===== src/rtl/apb_periph_pkg.sv =====
// ============================================================================
// Module   : apb_periph_pkg
// Brief    : Shared constants and checker state type for the APB peripheral bank
// Revision : 1.0
// ============================================================================
`default_nettype none

package apb_periph_pkg;

    localparam int NUM_SLV = 3;
    localparam int NUM_REG = 8;
    localparam int IDX_W   = $clog2(NUM_REG);
    localparam int NUM_RW  = 6;
    localparam int CNT_W   = 16;

    localparam logic [IDX_W-1:0] IDX_CNT = IDX_W'(6);
    localparam logic [IDX_W-1:0] IDX_ID  = IDX_W'(7);

    localparam logic [31:0] ID_BASE = 32'hA9B0_0000;

    typedef enum logic [1:0] {
        IDLE   = 2'd0,
        SETUP  = 2'd1,
        ACCESS = 2'd2
    } apb_st_e;

endpackage

`default_nettype wire


===== src/rtl/apb_reg_slave.sv =====
// ============================================================================
// Module   : apb_reg_slave
// Brief    : One APB slave: six RW words, a read-only write counter and an ID word
// Revision : 1.0
// ============================================================================
`default_nettype none

module apb_reg_slave #(
    parameter int          NUM_REG  = apb_periph_pkg::NUM_REG,
    parameter logic [31:0] ID_VALUE = apb_periph_pkg::ID_BASE
) (
    input  logic                       clk,
    input  logic                       rst_n,
    input  logic                       i_wr_en,
    input  logic [$clog2(NUM_REG)-1:0] i_idx,
    input  logic [31:0]                i_wdata,
    output logic [31:0]                o_rdata
);
    import apb_periph_pkg::*;

    localparam int IW = $clog2(NUM_REG);
    localparam logic [IW-1:0] c_IDX_CNT = IW'(IDX_CNT);
    localparam logic [IW-1:0] c_IDX_ID  = IW'(IDX_ID);
    localparam logic [IW-1:0] c_NUM_RW  = IW'(NUM_RW);

    logic [31:0]      r_regs [NUM_RW];
    logic [CNT_W-1:0] r_cnt;
    logic             w_rw_hit;

    assign w_rw_hit = (i_idx < c_NUM_RW);

    // Only RW words are written and counted; the counter wraps naturally
    always_ff @(posedge clk) begin
        if (!rst_n) begin
            for (int i = 0; i < NUM_RW; i++) begin
                r_regs[i] <= '0;
            end
            r_cnt <= '0;
        end else if (i_wr_en && w_rw_hit) begin
            r_regs[i_idx] <= i_wdata;
            r_cnt         <= r_cnt + CNT_W'(1);
        end
    end

    always_comb begin
        o_rdata = '0;
        if (i_idx == c_IDX_CNT) begin
            o_rdata = {{(32-CNT_W){1'b0}}, r_cnt};
        end else if (i_idx == c_IDX_ID) begin
            o_rdata = ID_VALUE;
        end else if (w_rw_hit) begin
            o_rdata = r_regs[i_idx];
        end
    end

endmodule

`default_nettype wire


===== src/rtl/apb_periph_bank.sv =====
// ============================================================================
// Module   : apb_periph_bank
// Brief    : APB register bank behind the AHB-to-APB bridge; optional protocol
//            checker enabled by defining APB_PROTO_CHECK_EN
// Revision : 1.0
// ============================================================================
`default_nettype none

module apb_periph_bank #(
    parameter int          NUM_SLV = apb_periph_pkg::NUM_SLV,
    parameter int          NUM_REG = apb_periph_pkg::NUM_REG,
    parameter logic [31:0] ID_BASE = apb_periph_pkg::ID_BASE
) (
    input  logic               Hclk,
    input  logic               Hresetn,
    input  logic [NUM_SLV-1:0] Pselx,
    input  logic               Penable,
    input  logic               Pwrite,
    input  logic [31:0]        Paddr,
    input  logic [31:0]        Pwdata,
    output logic [31:0]        Prdata,
    output logic               proto_err
);
    import apb_periph_pkg::*;

    localparam int IW = $clog2(NUM_REG);

    logic [IW-1:0]      w_idx;
    logic               w_onehot;
    logic               w_rd_setup;
    logic [NUM_SLV-1:0] w_wr_en;
    logic [31:0]        w_slv_rdata [NUM_SLV];
    logic [31:0]        w_rd_mux;
    logic [31:0]        r_prdata;

    assign w_idx      = Paddr[IW+1:2];
    assign w_onehot   = $onehot(Pselx);
    assign w_rd_setup = (Pselx != '0) && !Penable && !Pwrite;

    generate
        for (genvar s = 0; s < NUM_SLV; s++) begin : g_slv
            assign w_wr_en[s] = (Pselx == (NUM_SLV'(1) << s)) && Penable && Pwrite;

            apb_reg_slave #(
                .NUM_REG  (NUM_REG),
                .ID_VALUE (ID_BASE | 32'(s))
            ) u_slv (
                .clk     (Hclk),
                .rst_n   (Hresetn),
                .i_wr_en (w_wr_en[s]),
                .i_idx   (w_idx),
                .i_wdata (Pwdata),
                .o_rdata (w_slv_rdata[s])
            );
        end
    endgenerate

    always_comb begin
        w_rd_mux = '0;
        for (int s = 0; s < NUM_SLV; s++) begin
            if (Pselx[s]) begin
                w_rd_mux = w_rd_mux | w_slv_rdata[s];
            end
        end
    end

    // Read data is captured at SETUP so it stays stable across ACCESS
    always_ff @(posedge Hclk) begin
        if (!Hresetn) begin
            r_prdata <= '0;
        end else if (w_rd_setup) begin
            r_prdata <= w_onehot ? w_rd_mux : 32'h0;
        end
    end

    assign Prdata = r_prdata;

`ifdef APB_PROTO_CHECK_EN
    apb_st_e            r_state;
    apb_st_e            w_state_nxt;
    logic [31:0]        r_paddr;
    logic [31:0]        r_pwdata;
    logic               r_pwrite;
    logic [NUM_SLV-1:0] r_psel;
    logic               r_mask;
    logic               r_proto_err;
    logic               w_viol;
    logic               w_mask_nxt;
    logic               w_valid_setup;
    logic               w_changed;

    assign w_valid_setup = w_onehot && !Penable;
    assign w_changed     = (Paddr != r_paddr) || (Pwrite != r_pwrite) || (Pselx != r_psel) ||
                           (r_pwrite && (Pwdata != r_pwdata));

    always_comb begin
        w_state_nxt = r_state;
        w_viol      = (Pselx != '0) && !w_onehot;
        case (r_state)
            IDLE: begin
                if (Penable) begin
                    w_viol = 1'b1;
                end else if (w_valid_setup) begin
                    w_state_nxt = SETUP;
                end
            end
            SETUP: begin
                if (Pselx == '0) begin
                    w_viol = 1'b1;
                end else if (Penable) begin
                    if (w_changed) begin
                        w_viol = 1'b1;
                    end
                    w_state_nxt = ACCESS;
                end
            end
            ACCESS: begin
                if (Pselx == '0) begin
                    w_state_nxt = IDLE;
                end else if (w_valid_setup) begin
                    w_state_nxt = SETUP;
                end
            end
            default: w_state_nxt = IDLE;
        endcase
        if (w_viol) begin
            w_state_nxt = w_valid_setup ? SETUP : IDLE;
        end
        // One report per broken transfer: mask until the bus idles or restarts cleanly
        w_mask_nxt = r_mask;
        if (w_viol) begin
            w_mask_nxt = 1'b1;
        end else if ((Pselx == '0) || w_valid_setup) begin
            w_mask_nxt = 1'b0;
        end
    end

    always_ff @(posedge Hclk) begin
        if (!Hresetn) begin
            r_state     <= IDLE;
            r_mask      <= 1'b0;
            r_proto_err <= 1'b0;
            r_paddr     <= '0;
            r_pwdata    <= '0;
            r_pwrite    <= 1'b0;
            r_psel      <= '0;
        end else begin
            r_state     <= w_state_nxt;
            r_mask      <= w_mask_nxt;
            r_proto_err <= w_viol && !r_mask;
            if (w_valid_setup) begin
                r_paddr  <= Paddr;
                r_pwdata <= Pwdata;
                r_pwrite <= Pwrite;
                r_psel   <= Pselx;
            end
        end
    end

    assign proto_err = r_proto_err;
`else
    logic w_unused_paddr;

    assign w_unused_paddr = ^{Paddr[31:IW+2], Paddr[1:0]};
    assign proto_err      = 1'b0;
`endif

endmodule

`default_nettype wire


===== config.mk =====
export PLATFORM = ihp-sg13g2
export DESIGN_NAME = apb_periph_bank
export DESIGN_NICKNAME = d
export VERILOG_FILES = /design/src/rtl/apb_periph_pkg.sv /design/src/rtl/apb_reg_slave.sv /design/src/rtl/apb_periph_bank.sv
export SDC_FILE = /design/constraint.sdc
export NUM_CORES = 1
export LEC_CHECK = 0
export BUFFER_PORTS_ARGS = -buffer_cell sg13g2_buf_2
export CORE_MARGIN = 17
export CORE_UTILIZATION = 40
export DETAILED_ROUTE_END_ITERATION = 6
export PLACE_DENSITY = 0.57
export SYNTH_ARGS = -nofsm -noshare
export SYNTH_HDL_FRONTEND = slang
export SYNTH_SLANG_ARGS = --single-unit

===== constraint.sdc =====
create_clock -name Hclk -period 1.7 [get_ports Hclk]
set_clock_uncertainty 0.05 [all_clocks]
set_input_delay 0.085 -clock Hclk [delete_from_list [all_inputs] [get_ports Hclk]]
set_output_delay 0.085 -clock Hclk [all_outputs]
set_load 0.05 [all_outputs]

===== ihp-sg13g2_excerpts/config.mk =====
# Excerpt of ihp-sg13g2/config.mk
# A value set with ?= is a default, which the design's own settings replace.
export DONT_USE_CELLS += \
sg13g2_lgcp_1 \
sg13g2_sighold \
sg13g2_slgcp_1 \
sg13g2_dfrbp_2
export CORE_MARGIN ?= 17.5
export PLACE_DENSITY ?= 0.65
export MIN_ROUTING_LAYER    ?= Metal2
export MAX_ROUTING_LAYER    ?= Metal5

===== ihp-sg13g2_excerpts/tech.lef =====
# Excerpt of ihp-sg13g2/lef/sg13g2_tech.lef
LAYER Metal2
  TYPE ROUTING ;
  DIRECTION VERTICAL ;
  PITCH 0.48 ;
  WIDTH 0.20 ;
END Metal2
LAYER Metal3
  TYPE ROUTING ;
  DIRECTION HORIZONTAL ;
  PITCH 0.42 ;
  WIDTH 0.20 ;
END Metal3
LAYER Metal4
  TYPE ROUTING ;
  DIRECTION VERTICAL ;
  PITCH 0.48 ;
  WIDTH 0.20 ;
END Metal4
LAYER Metal5
  TYPE ROUTING ;
  DIRECTION HORIZONTAL ;
  PITCH 0.42 ;
  WIDTH 0.20 ;
END Metal5
# Excerpt of ihp-sg13g2/lef/sg13g2_stdcell.lef
SITE CoreSite
  CLASS CORE ;
  SIZE 0.48 BY 3.78 ;
END CoreSite

===== ihp-sg13g2_excerpts/setRC.tcl =====
# Excerpt of ihp-sg13g2/setRC.tcl
# kohm/um and pF/um, for estimates until the routed wires are extracted.
set_layer_rc -layer Metal2 -resistance 2.53519E-03 -capacitance 1.69121E-04
set_layer_rc -layer Metal3 -resistance 1.54329E-03 -capacitance 1.82832E-04
set_layer_rc -layer Metal4 -resistance 6.31424E-04 -capacitance 1.66454E-04
set_layer_rc -layer Metal5 -resistance 6.84051E-04 -capacitance 8.57431E-05
set_wire_rc -signal -resistance 2.07259E-03 -capacitance 1.73072E-04
set_wire_rc -clock -resistance 2.48603E-03 -capacitance 1.44812E-04

===== ihp-sg13g2_excerpts/cells.lib =====
/* Excerpt of the cell library that the flow read, with its values unchanged. Cells: for some kinds
   of gate, the type with the most total area after synthesis (run 1). Some cells of the worst setup
   path after synthesis (run 1) are included. Some of that path's arcs have their delay table, in
   full. The other tables are samples, cut to their first index points. Everything else is left out.
   */
/* ihp-sg13g2/lib/sg13g2_stdcell_typ_1p20V_25C.lib */
library (sg13g2_stdcell_typ_1p20V_25C) {
  delay_model : table_lookup;
  capacitive_load_unit (1,pf);
  leakage_power_unit : "1pW";
  time_unit : "1ns";
  voltage_unit : "1V";
  nom_temperature : 25;
  nom_voltage : 1.2;
  operating_conditions (sg13g2_stdcell_typ_1p20V_25C) {
    process : 1;
    temperature : 25;
    voltage : 1.2;
  }
  lu_table_template (TIMING_DELAY_7x7ds1) {
    variable_1 : input_net_transition;
    variable_2 : total_output_net_capacitance;
  }
  power_lut_template (passive_POWER_7x1ds1) {
    variable_1 : input_transition_time;
  }
  cell (sg13g2_and4_1) {
    area : 14.5152;
    pin (X) {
      direction : "output";
      function : "(A*B*C*D)";
      max_capacitance : 0.3;
      timing () {
        related_pin : "B";
        timing_sense : positive_unate;
        timing_type : combinational;
        cell_rise (TIMING_DELAY_7x7ds1) {
          index_1 ("0.0186, 0.0966, 0.174, 0.3294, 0.6408, 1.263, 2.5074");
          index_2 ("0.001, 0.0234, 0.039, 0.0648, 0.108, 0.18, 0.3");
          values ( \
            "0.127583, 0.210797, 0.255763, 0.328406, 0.44857, 0.647727, 0.979931", \
            "0.157046, 0.240545, 0.285983, 0.35858, 0.478557, 0.678141, 1.0117", \
            "0.18056, 0.26552, 0.311143, 0.383898, 0.504006, 0.703886, 1.036", \
            "0.217087, 0.304998, 0.350972, 0.42413, 0.544678, 0.744496, 1.07682", \
            "0.270831, 0.3647, 0.411112, 0.48413, 0.604255, 0.804193, 1.13718", \
            "0.345623, 0.453648, 0.501508, 0.574126, 0.69408, 0.894551, 1.22651", \
            "0.453219, 0.583462, 0.636456, 0.712449, 0.833553, 1.03429, 1.36555" \
          );
        }
      }
    }
    pin (A) {
      direction : "input";
      capacitance : 0.00236977;
    }
    pin (B) {
      direction : "input";
      capacitance : 0.00249579;
    }
    pin (C) {
      direction : "input";
      capacitance : 0.00249119;
    }
    pin (D) {
      direction : "input";
      capacitance : 0.00249915;
    }
  }
  cell (sg13g2_buf_1) {
    area : 7.2576;
    pin (X) {
      direction : "output";
      function : "A";
      max_capacitance : 0.3;
      timing () {
        related_pin : "A";
        timing_sense : positive_unate;
        timing_type : combinational;
        cell_fall (TIMING_DELAY_7x7ds1) {
          index_1 ("0.0186, 0.0966, 0.174, 0.3294, 0.6408, 1.263, 2.5074");
          index_2 ("0.001, 0.0234, 0.039, 0.0648, 0.108, 0.18, 0.3");
          values ( \
            "0.0526983, 0.107891, 0.142774, 0.200168, 0.296146, 0.455843, 0.722237", \
            "0.0854813, 0.142136, 0.177085, 0.234525, 0.330515, 0.491617, 0.756459", \
            "0.105421, 0.163464, 0.198522, 0.256115, 0.352066, 0.511884, 0.778005", \
            "0.132725, 0.194589, 0.229552, 0.287209, 0.383192, 0.54323, 0.809102", \
            "0.16867, 0.237272, 0.27227, 0.32979, 0.425438, 0.585066, 0.851331", \
            "0.212305, 0.292907, 0.329177, 0.387075, 0.482603, 0.641712, 0.908017", \
            "0.262584, 0.362418, 0.402889, 0.463657, 0.559591, 0.719389, 0.985341" \
          );
        }
      }
    }
    pin (A) {
      direction : "input";
      capacitance : 0.00226339;
    }
  }
  cell (sg13g2_dfrbpq_1) {
    area : 48.9888;
    cell_leakage_power : 510.516;
    pin (Q) {
      direction : "output";
      function : "IQ";
      max_capacitance : 0.3;
      timing () {
        related_pin : "CLK";
        timing_sense : non_unate;
        timing_type : rising_edge;
        cell_rise (TIMING_DELAY_7x7ds1) {
          index_1 ("0.0186, 0.0966, 0.174, 0.3294, 0.6408, 1.263, 2.5074");
          index_2 ("0.001, 0.0234, 0.039, 0.0648, 0.108, 0.18, 0.3");
          values ( \
            "0.156312, 0.221556, 0.264872, 0.336742, 0.456284, 0.655461, 0.98727", \
            "0.193883, 0.259702, 0.303134, 0.374646, 0.494267, 0.693571, 1.02603", \
            "0.219552, 0.28525, 0.328671, 0.400172, 0.519756, 0.718981, 1.05283", \
            "0.258003, 0.323679, 0.367198, 0.438686, 0.558207, 0.75734, 1.0894", \
            "0.313349, 0.378983, 0.422406, 0.494019, 0.613563, 0.812697, 1.14462", \
            "0.389671, 0.455303, 0.498808, 0.570266, 0.689911, 0.889149, 1.22102", \
            "0.492522, 0.55849, 0.601935, 0.673454, 0.793027, 0.992345, 1.32417" \
          );
        }
      }
    }
    pin (CLK) {
      direction : "input";
      capacitance : 0.00276968;
      internal_power () {
        rise_power (passive_POWER_7x1ds1) {
          index_1 ("0.0186, 0.0966");
          values ( \
            "0.0110468, 0.0106605" \
          );
        }
      }
    }
    pin (D) {
      direction : "input";
      capacitance : 0.00141962;
    }
    pin (RESET_B) {
      direction : "input";
      capacitance : 0.00508666;
    }
    ff (IQ,IQN) {
      clear : "RESET_B'";
      clocked_on : "CLK";
      next_state : "D";
    }
  }
  cell (sg13g2_mux2_1) {
    area : 18.144;
    cell_leakage_power : 246.339;
    pin (X) {
      direction : "output";
      function : "(!S*A0)+(S*A1)";
      max_capacitance : 0.3;
    }
    pin (A0) {
      direction : "input";
      capacitance : 0.00278055;
    }
    pin (A1) {
      direction : "input";
      capacitance : 0.00288461;
    }
    pin (S) {
      direction : "input";
      capacitance : 0.00505031;
    }
  }
  cell (sg13g2_nand2_1) {
    area : 7.2576;
    cell_leakage_power : 81.2456;
    pin (Y) {
      direction : "output";
      function : "!(A*B)";
      max_capacitance : 0.3;
    }
    pin (A) {
      direction : "input";
      capacitance : 0.00288593;
    }
    pin (B) {
      direction : "input";
      capacitance : 0.00297812;
    }
  }
  cell (sg13g2_o21ai_1) {
    area : 9.072;
    cell_leakage_power : 126.64;
    pin (Y) {
      direction : "output";
      function : "!((A1+A2)*B1)";
      max_capacitance : 0.3;
    }
    pin (A1) {
      direction : "input";
      capacitance : 0.00337155;
    }
    pin (A2) {
      direction : "input";
      capacitance : 0.0033406;
    }
    pin (B1) {
      direction : "input";
      capacitance : 0.00320963;
    }
  }
}

; Word-level counts from Yosys, hierarchy flattened
; Memories as Yosys holds them, arrays and structs flattened.
; Cells that the tools add are included.
[word_totals]
ram_bits = 576
elab_cells = 70
ff_bits = 80
output_inout_bits = 33
in_bits = 71
n_memories = 3
[memory_table]
columns = name, words, width, read_ports, rd_ports_with_merged_regs, wr, line_no
row1 = g_slv[0].u_slv.r_regs, 6, 32, 1, 0, 6, apb_reg_slave.sv:26  ; logic [31:0] r_regs [NUM_RW];
row2 = g_slv[1].u_slv.r_regs, 6, 32, 1, 0, 6, apb_reg_slave.sv:26
row3 = g_slv[2].u_slv.r_regs, 6, 32, 1, 0, 6, apb_reg_slave.sv:26
[op_classes]
bitwise = 2
n_reduce_logical = 17
eq_ne = 6
mux = 32
addsub = 5
n_lt_le_gt_ge = 1
[op_table]
columns = op, count
row1 = 32-bit two-way mux, 16
row2 = 32-bit OR reduction, 3
row3 = 32-bit bitwise OR, 2
row4 = 16-bit by 1-bit adder with 16-bit output (second input constant), 3
row5 = 1-bit two-way mux, 13
row6 = 1-bit logical AND, 11
row7 = 3-bit equality test (second input constant), 3
row8 = 3-bit two-way mux, 3
row9 = 3-bit by 1-bit equality test with 1-bit output (second input constant), 1
row10 = 3-bit by 2-bit equality test with 1-bit output (second input constant), 1
row11 = 3-bit < comparator (second input constant), 1
row12 = 3-bit nonzero test, 1
row13 = 1-bit by 1-bit adder with 2-bit output, 1
row14 = 2-bit by 1-bit adder with 2-bit output, 1
row15 = 2-bit by 1-bit equality test with 1-bit output (second input constant), 1
row16 = 1-bit zero test, 2

; Logic depth before layout (Yosys ltp)
; Gate-level depths: netlist (run 1).
[logic_depth]
word_depth = 10
depth_mapped = 10
mapped_depth_nobuf = 5

; By module
; A second synthesis (run 1) with hierarchy kept.
[hier_totals]
cells_unflattened = 3698
hier_area_um2 = 64616.2
[modules_own_cells]
columns = mod, seq_area_each_um2, area_each_um2, n_inst, cells_per_inst
row1 = apb_reg_slave at g_slv[1].u_slv ..., 10189.7, 20399.3, 2, 1128
row2 = apb_reg_slave at g_slv[0].u_slv, 10189.7, 19917.9, 1, 1176
row3 = apb_periph_bank, 1567.6, 3899.8, 1, 266

; Worst setup path before layout (run 1)
; Ideal clock, no wire load.
[synth_timing]
path_kind = reg2reg
start = register g_slv[1].u_slv.r_cnt[1]
end = register g_slv[1].u_slv.r_cnt[15]
arrival_ps = 1088
path_buffers = 3
setup_slack_ps = 440
path_stages_with_launch = 9
synth_period_minus_slack_ps = 1260
required_time_ps = 1528
setup_time_ps = 122
cell_sequence = dfrbpq_1 and2_1 buf_1 and4_1 buf_1 nand3_1 buf_1 nor3_1 mux2_1
[synth_between]
elab_chain_cells = 1
[synth_lines]
columns = element, line_no
row1 = start: declaration, apb_reg_slave.sv:27  ; logic [CNT_W-1:0] r_cnt;
row2 = start signal: assignment, apb_reg_slave.sv:41  ; r_cnt <= r_cnt + CNT_W'(1);
row3 = 16-bit by 1-bit adder with 16-bit output, apb_reg_slave.sv:41
; Every way passes these cells.
; A chain may end at the register's enable or synchronous reset.

; The excerpt's cells in the synthesized netlist (run 1)
[synth_cell_usage]
columns = cell_type, count, total_area_um2
row1 = dfrbpq_1, 656, 32136.7
row2 = nand2_1, 902, 6546.4
row3 = o21ai_1, 548, 4971.5
row4 = mux2_1, 165, 2993.8
row5 = buf_1, 191, 1386.2
row6 = and4_1, 3, 43.5
row7 = types not in the excerpt (31), 1119, 13844.1
row8 = total, 3584, 61922.1

; Slew, load and delay along the worst setup path after synthesis (run 1)
; Ideal clock, no wire load.
[synth_launch]
path_kind = reg2reg
launch_clock_arrival_ns = 0.0000
[synth_path_arcs]
columns = cell_type, pins, edge_in_out, in_slew_ns, load_cap_pF, arc_delay_ns
row1 = dfrbpq_1, CLK to Q, rise to rise, 0.0000, 0.0144, 0.1864
row2 = and2_1, B to X, rise to rise, 0.0688, 0.0023, 0.0948
row3 = buf_1, A to X, rise to rise, 0.0250, 0.0144, 0.0918
row4 = and4_1, B to X, rise to rise, 0.0683, 0.0023, 0.1512
row5 = buf_1, A to X, rise to rise, 0.0366, 0.0094, 0.0819
row6 = nand3_1, C to Y, rise to fall, 0.0485, 0.0022, 0.0746
row7 = buf_1, A to X, fall to fall, 0.0651, 0.0142, 0.1053
row8 = nor3_1, A to Y, fall to rise, 0.0538, 0.0051, 0.1248
row9 = mux2_1, S to X, rise to fall, 0.1102, 0.0014, 0.1770
[synth_path_end]
arrival_ns = 1.0878
required_time_ns = 1.5283
setup_slack_ns = 0.4405

==> impl_metrics.yaml, run 1 <==
yosys:
  synth-seq-cells: 656
  synth_top_area_share_pct: 51.90
  synth.area.top_cells: "dfrbpq_1, nand2_1, o21ai_1"
  ys_seq_area_share_pct: 51.90
  synthFlopType: "dfrbpq_1"
  syn_inst: 3584
  synth_most_common_cell: "nand2_1"
  synth_area_leader_cell: "dfrbpq_1"
  synthDistinctLibCells: 37
  ys_warn_count: 7
  synth_commonest_cells: "nand2_1, dfrbpq_1, o21ai_1"
  syn_area_mm2: 0.06193
  syn_avg_cell_area_um2: 17.28
floorplanning:
  fp.dieArea_mm2: 0.1827
  num_rows: 103
  start_util_pct: 40.46
  coreArea_mm2: 0.1531
  die_y_um: 427.5
  ios: 104
  nWellTaps: 0
  dieWidth_um: 427.5
timing:
  hold_slack_ns: 0.05112
  drv_fanout: 1
  maxSlewViolCount: 0
  hold_violations: 0
  final-setup-viol-count: 0
  fin_crit_sh_pct: 85.27
  worst_slew_margin_rel_pct: 83.23
  worst_pin_slew_ns: 0.4205
  period_needed_ns: 1.450
  fmax_mhz: 689.9
  rsz0062_at_grt: "no"
setup_path:
  cp-start-kind: "primary input"
  cp_common_cell: "buf_2"
  cp-end-kind: "flip-flop"
  setup.worst_path.start: "Pselx[0]"
  crit_end: "g_slv[2].u_slv.r_regs[1][5]"
  max_stage_delay_ns: 0.37
  r2r_end: "g_slv[1].u_slv.r_cnt[15]"
  crit_fanout: 8
  path_cells: "buf_2 > nor2_2 > nand4_1 > nor4_1 > buf_2 > buf_1 > nand2_1 > o21ai_1"
  reg2reg_from: "g_slv[1].u_slv.r_cnt[7]"
  worstSetupPathType: "in -> reg"
  crit_slowest_cell: "nor4_1"
  cp.required_ns: 1.86
  reg2regPathDepth: 5
  rrSetupSlack_ns: 0.37
  cp_data_arrival_time_ns: 1.61
clocking:
  cts_inserted_buffers: 99
  cts_max_level: 4
  clock_sinks: 656
  cts_resized: 0
  clk_path_buf_depth: 3
  cts_tree: "built"
  clk_latency_ns: 0.34
  root_buffer: "buf_16"
  cts.clk_slew.worst_paths_ns: 0.03
power:
  p_clk_share_pct: 39.1
  p_leak_nw: 5350
  pwr-share-seq_pct: 56.5
  p_int_mw: 31.19
  swShare_pct: 16.06
  comb_power_share_pct: 4.4
  p_per_area_mw_per_mm2: 501.2
  vdd_drop_max_mv: 49.76
  p_sw_mw: 5.970
outcome:
  status: "finished, violations left"
  violations: "max-fanout violations"
hold_path:
  hold_path.class: "in -> reg"
placed_design:
  gp_congestion: 0.4420
  dpl-instance-area_mm2: 0.06850
  placement.io_buffers: 73
  placed_cells: 4486
  dp_hpwl_mm: 111.0
global_routing:
  grt_remaining_overflow: 0
  grt_pass1_wl_mm: 211.9
  antenna_found_initial: 2
  grt_max_degree: 17
  grt_usage_pct: 10.11
  first_global_vias: 27556
finish:
  drive_gt1_share_pct: 8.335
  design_area_mm2: 0.07416
  final_cells: 4632
  synthToLayoutAreaGrowth_pct: 19.75
  fillCellCount: 8745
  nets: 4690
route:
  drc: 0
  wl_per_cell_um: 31.20
  vias: 27314
  firstDrtPassIters: 5
  drt_iter0_markers: 1490
  wirelength_mm: 144.5
  viasPerCell: 5.897
  drtAntennaViolNets: 0
job:
  maxCapViolCount: 0
==> final cells by class <==
| class | instances | area [um2] | share of cell area, % |
|---|---|---|---|
| clock buffers | 113 | 5126 | 6.912 |
| multi-input cells | 2443 | 25030 | 33.75 |
| inverters | 82 | 448.2 | 0.6043 |
| diodes | 1 | 5.443 | 0.007340 |
| repair buffers | 680 | 6646 | 8.962 |
| tie cells | 657 | 4768 | 6.430 |
| flip-flops and latches | 656 | 32140 | 43.34 |
==> layout by cell type, fill, tap and decap left out, types with 30 or more instances in the layout <==
cell and n:
nand2_1 902, dfrbpq_1 656, tiehi 656, o21ai_1 548, buf_1 388, buf_2 179
mux2_1 165, and2_1 139, a22oi_1 137, a21oi_1 122, buf_16 113, nor2_1 84
inv_1 81, mux4_1 77, buf_8 56, a221oi_1 42, nor2b_1 38, dlygate4sd3_1 32
nor3_1 30
==> stage by stage <==
stage	util, %	worst slack (ns)	TNS (ns)	total power [mW]
2_1_floorplan	-	0.4405	0	22.20
3_3_place_gp	44.75	-0.07205	-0.5096	22.72
3_5_place_dp	44.76	-0.07534	-1.440	22.73
4_1_cts	48.45	0.3340	0	37.22
5_1_grt	48.45	0.2204	0	37.99
6_report	48.45	0.2505	0	37.17
==> cells by family after synthesis <==
family          after synthesis  share of synthesized area [%]
compound gates              852                          13.27
xor+xnor                     40                         0.9376
buf+inv                     483                          7.668
flops                       656                          51.90
mux                         242                          9.573
other cells                   2                        0.02344
simple gates               1309                          16.63
==> sequential cells by signal, summed over array words and instances (netlist names) <==
signal and flops:
g_slv.u_slv.r_cnt 48, Prdata 32, g_slv.u_slv.r_regs 576
==> power groups by stage <==
stage / Clock (mW) / Sequential (mW) / Combinational [mW]
after floorplan: 0 / 21.2 / 1.02
after global placement: 0 / 21.2 / 1.56
after detailed placement: 0 / 21.2 / 1.56
after CTS: 14.6 / 21.0 / 1.61
after global routing: 15.2 / 21.0 / 1.78
final: 14.5 / 21.0 / 1.63
==> timing repair <==
action | in CTS | in global routing
hold buffers | 32 | 0
endpoints found under the hold margin | 154 | 0
setup buffers | 0 | 0
==> worst min-delay path by stage <==
stage | start | depth (start not counted) | endpoint
4_1_cts | Pselx[0] | 3 | Prdata[0]
6_report | Pselx[0] | 3 | Prdata[0]
5_1_grt | Pselx[0] | 3 | Prdata[0]
2_1_floorplan | g_slv[1].u_slv.r_regs[3][23] | 2 | g_slv[1].u_slv.r_regs[3][23]
3_5_place_dp | Pwdata[11] | 3 | g_slv[0].u_slv.r_regs[4][11]
3_3_place_gp | Pwdata[11] | 3 | g_slv[0].u_slv.r_regs[4][11]
==> routing by layer <==
layer / GRT usage, % / wire length [um] / share of wire (%) / vias up
Metal1: - / - / - / 14215
Metal2: 24.02 / 74360 / 51 / 12609
Metal3: 16.96 / 66280 / 46 / 488
Metal5: 0 / 14 / 0.0097 / -
Metal4: 0.1003 / 3887 / 2.7 / 2
==> critical path: cells and delay by family <==
kind | cells | cell delay, ns
and+or+nand+nor | 4 | 0.83
buffers and inverters | 3 | 0.62
AOI/OAI and AO/OA | 1 | 0.05
No activity file was read; power rests on OpenSTA's default activity.
==> inputs of run 2 (changes only) <==
BUFFER_PORTS_ARGS = -buffer_cell sg13g2_buf_4   (was -buffer_cell sg13g2_buf_2)
==> run 2 against run 1 <==
Against the previous run:
- the flow still finishes with violations (max-fanout violations)
- utilization is 0.57 points higher
- critical path depth stayed put
- routed wire length is 0.14% higher
- combinational power is 3% higher
- register-to-register slack worse by 0.11 ns
- cell area is 1.2% higher
- sequential power hardly changed
- hold slack worse by 0.0042 ns
- total power hardly changed
==> impl_metrics.yaml, run 2 (synthesis results as in run 1) <==
finish:
  synthToLayoutAreaGrowth_pct: 21.15
  final_common_cell: "nand2_1"
  most-common-layout-cells: "nand2_1, dfrbpq_1, tiehi, o21ai_1, buf_1"
  largest_register_ffs: 576
  drive_gt1_share_pct: 8.891
  fillCellCount: 8692
  largest-register: "g_slv.u_slv.r_regs"
  nets: 4693
placed_design:
  gp_congestion: 0.4409
  dp_hpwl_mm: 111.3
  placement.io_buffers: 73
setup_path:
  crit_slowest_cell: "nor4_1"
  worstSetupPathType: "in -> reg"
  cp_num_buf_inv: 4
  cp_top_family: "simple AND/OR/NAND/NOR gates"
  path_cells: "buf_4 > nand2_1 > or4_1 > nor4_1 > buf_4 > buf_2 > a22oi_1 > inv_1"
  cp-end-kind: "flip-flop"
  max_stage_delay_ns: 0.44
  cp.required_ns: 1.88
  cp_data_arrival_time_ns: 1.66
  cp-start-kind: "primary input"
  crit_fanout: 6
  cp_common_cell: "buf_4"
route:
  metal4_length_mm: 4.105
  wirelength_mm: 144.7
  viasPerCell: 5.894
  drc: 0
  drt-metal2-wl_mm: 73.21
  drt_iter0_markers: 1463
  firstDrtPassIters: 5
  wl_metal3_mm: 67.40
  drtAntennaViolNets: 0
  wl_per_cell_um: 31.23
  vias: 27320
clocking:
  cts_tree: "built"
  cts.clk_slew.worst_paths_ns: 0.03
  cts_inserted_buffers: 99
  clock_sinks: 656
  cts_hold_buf: 32
  cts_resized: 0
  cts_setup_buffers: 0
  root_buffer: "buf_16"
  clk_path_buf_depth: 3
  clk_latency_ns: 0.35
  cts_max_level: 4
timing:
  drv_fanout: 1
  maxSlewViolCount: 0
  rsz0062_at_grt: "no"
  worst_slew_margin_rel_pct: 79.25
  hold_violations: 0
  fin_crit_sh_pct: 87.07
  period_needed_ns: 1.480
  worst_pin_slew_ns: 0.5202
  fin_tns_setup_ns: 0
  hold_slack_ns: 0.04694
  fmax_mhz: 675.6
  final-setup-viol-count: 0
floorplanning:
  coreArea_mm2: 0.1531
  dieWidth_um: 427.5
  ios: 104
  start_util_pct: 40.46
  num_rows: 103
  die_y_um: 427.5
  nWellTaps: 0
  fp.dieArea_mm2: 0.1827
hold_path:
  hold_path.class: "in -> reg"
global_routing:
  antenna_found_initial: 2
  grt_remaining_overflow: 0
  grt_pass1_wl_mm: 212.2
  grt_usage_pct: 10.12
  first_global_vias: 27620
  grt_max_degree: 17
outcome:
  violations: "max-fanout violations"
  status: "finished, violations left"
power:
  vdd_drop_max_mv: 17.19
  p_leak_nw: 5316
  p_per_area_mw_per_mm2: 495.9
job:
  maxCapViolCount: 0
run 2: worst paths after layout:
check | from | to | slack (ns) | cells after the start
setup / recovery | Penable | g_slv[1].u_slv.r_regs[5][25] | 0.22 | 8
hold / removal | Hresetn | g_slv[2].u_slv.r_regs[5][0] | 0.05 | 3
setup reg to reg | g_slv[1].u_slv.r_cnt[2] | g_slv[1].u_slv.r_cnt[15] | 0.26 | 5
hold reg to reg | g_slv[0].u_slv.r_regs[2][18] | g_slv[0].u_slv.r_regs[2][18] | 0.24 | 2
run 2: metal layers:
| layer | vias to the layer above | part of all wire [%] | global-route usage [%] |
|---|---|---|---|
| Metal1 | 14198 | - | - |
| Metal2 | 12632 | 51 | 23.82 |
| Metal3 | 486 | 47 | 17.13 |
| Metal4 | 4 | 2.8 | 0.1208 |
| Metal5 | - | 0.015 | 0 |
run 2: cell type report:
cell class | instances | area, um2 | share of cell area (%)
Sequential cell | 656 | 32140 | 42.83
Tie cell | 657 | 4768 | 6.355
Multi-Input combinational cell | 2443 | 25030 | 33.36
Clock buffer | 113 | 5126 | 6.832
Timing Repair Buffer | 683 | 7515 | 10.02
Antenna cell | 1 | 5.443 | 0.007255
Inverter | 82 | 448.2 | 0.5973
run 2: report_power, final:
group | switching [mW] | total (mW) | internal [mW]
clock | 4.89 | 14.5 | 9.64
sequential | 0.0202 | 21.0 | 21.0
combinational | 1.06 | 1.68 | 0.619
run 2: stage by stage:
stage	setup WS [ns]	total power, mW	instances	instance area (um2)	util, %
finish	0.2198	37.20	4635	75030	49.02
global route	0.1128	38.03	4634	75020	49.02
CTS	0.2066	37.28	4634	75020	49.02
detailed placement	-0.1890	22.77	4489	69370	45.33
global placement	-0.1766	22.78	4489	69370	45.33
floorplan	0.4405	22.20	4239	66680	-
run 2: worst reg2reg max path, delay by kind of cell (launching register included):
| kind | cells | stage delay [ns] |
|---|---|---|
| AND/OR/NAND/NOR | 4 | 0.85 |
| flip-flops | 1 | 0.22 |
| multiplexers | 1 | 0.21 |
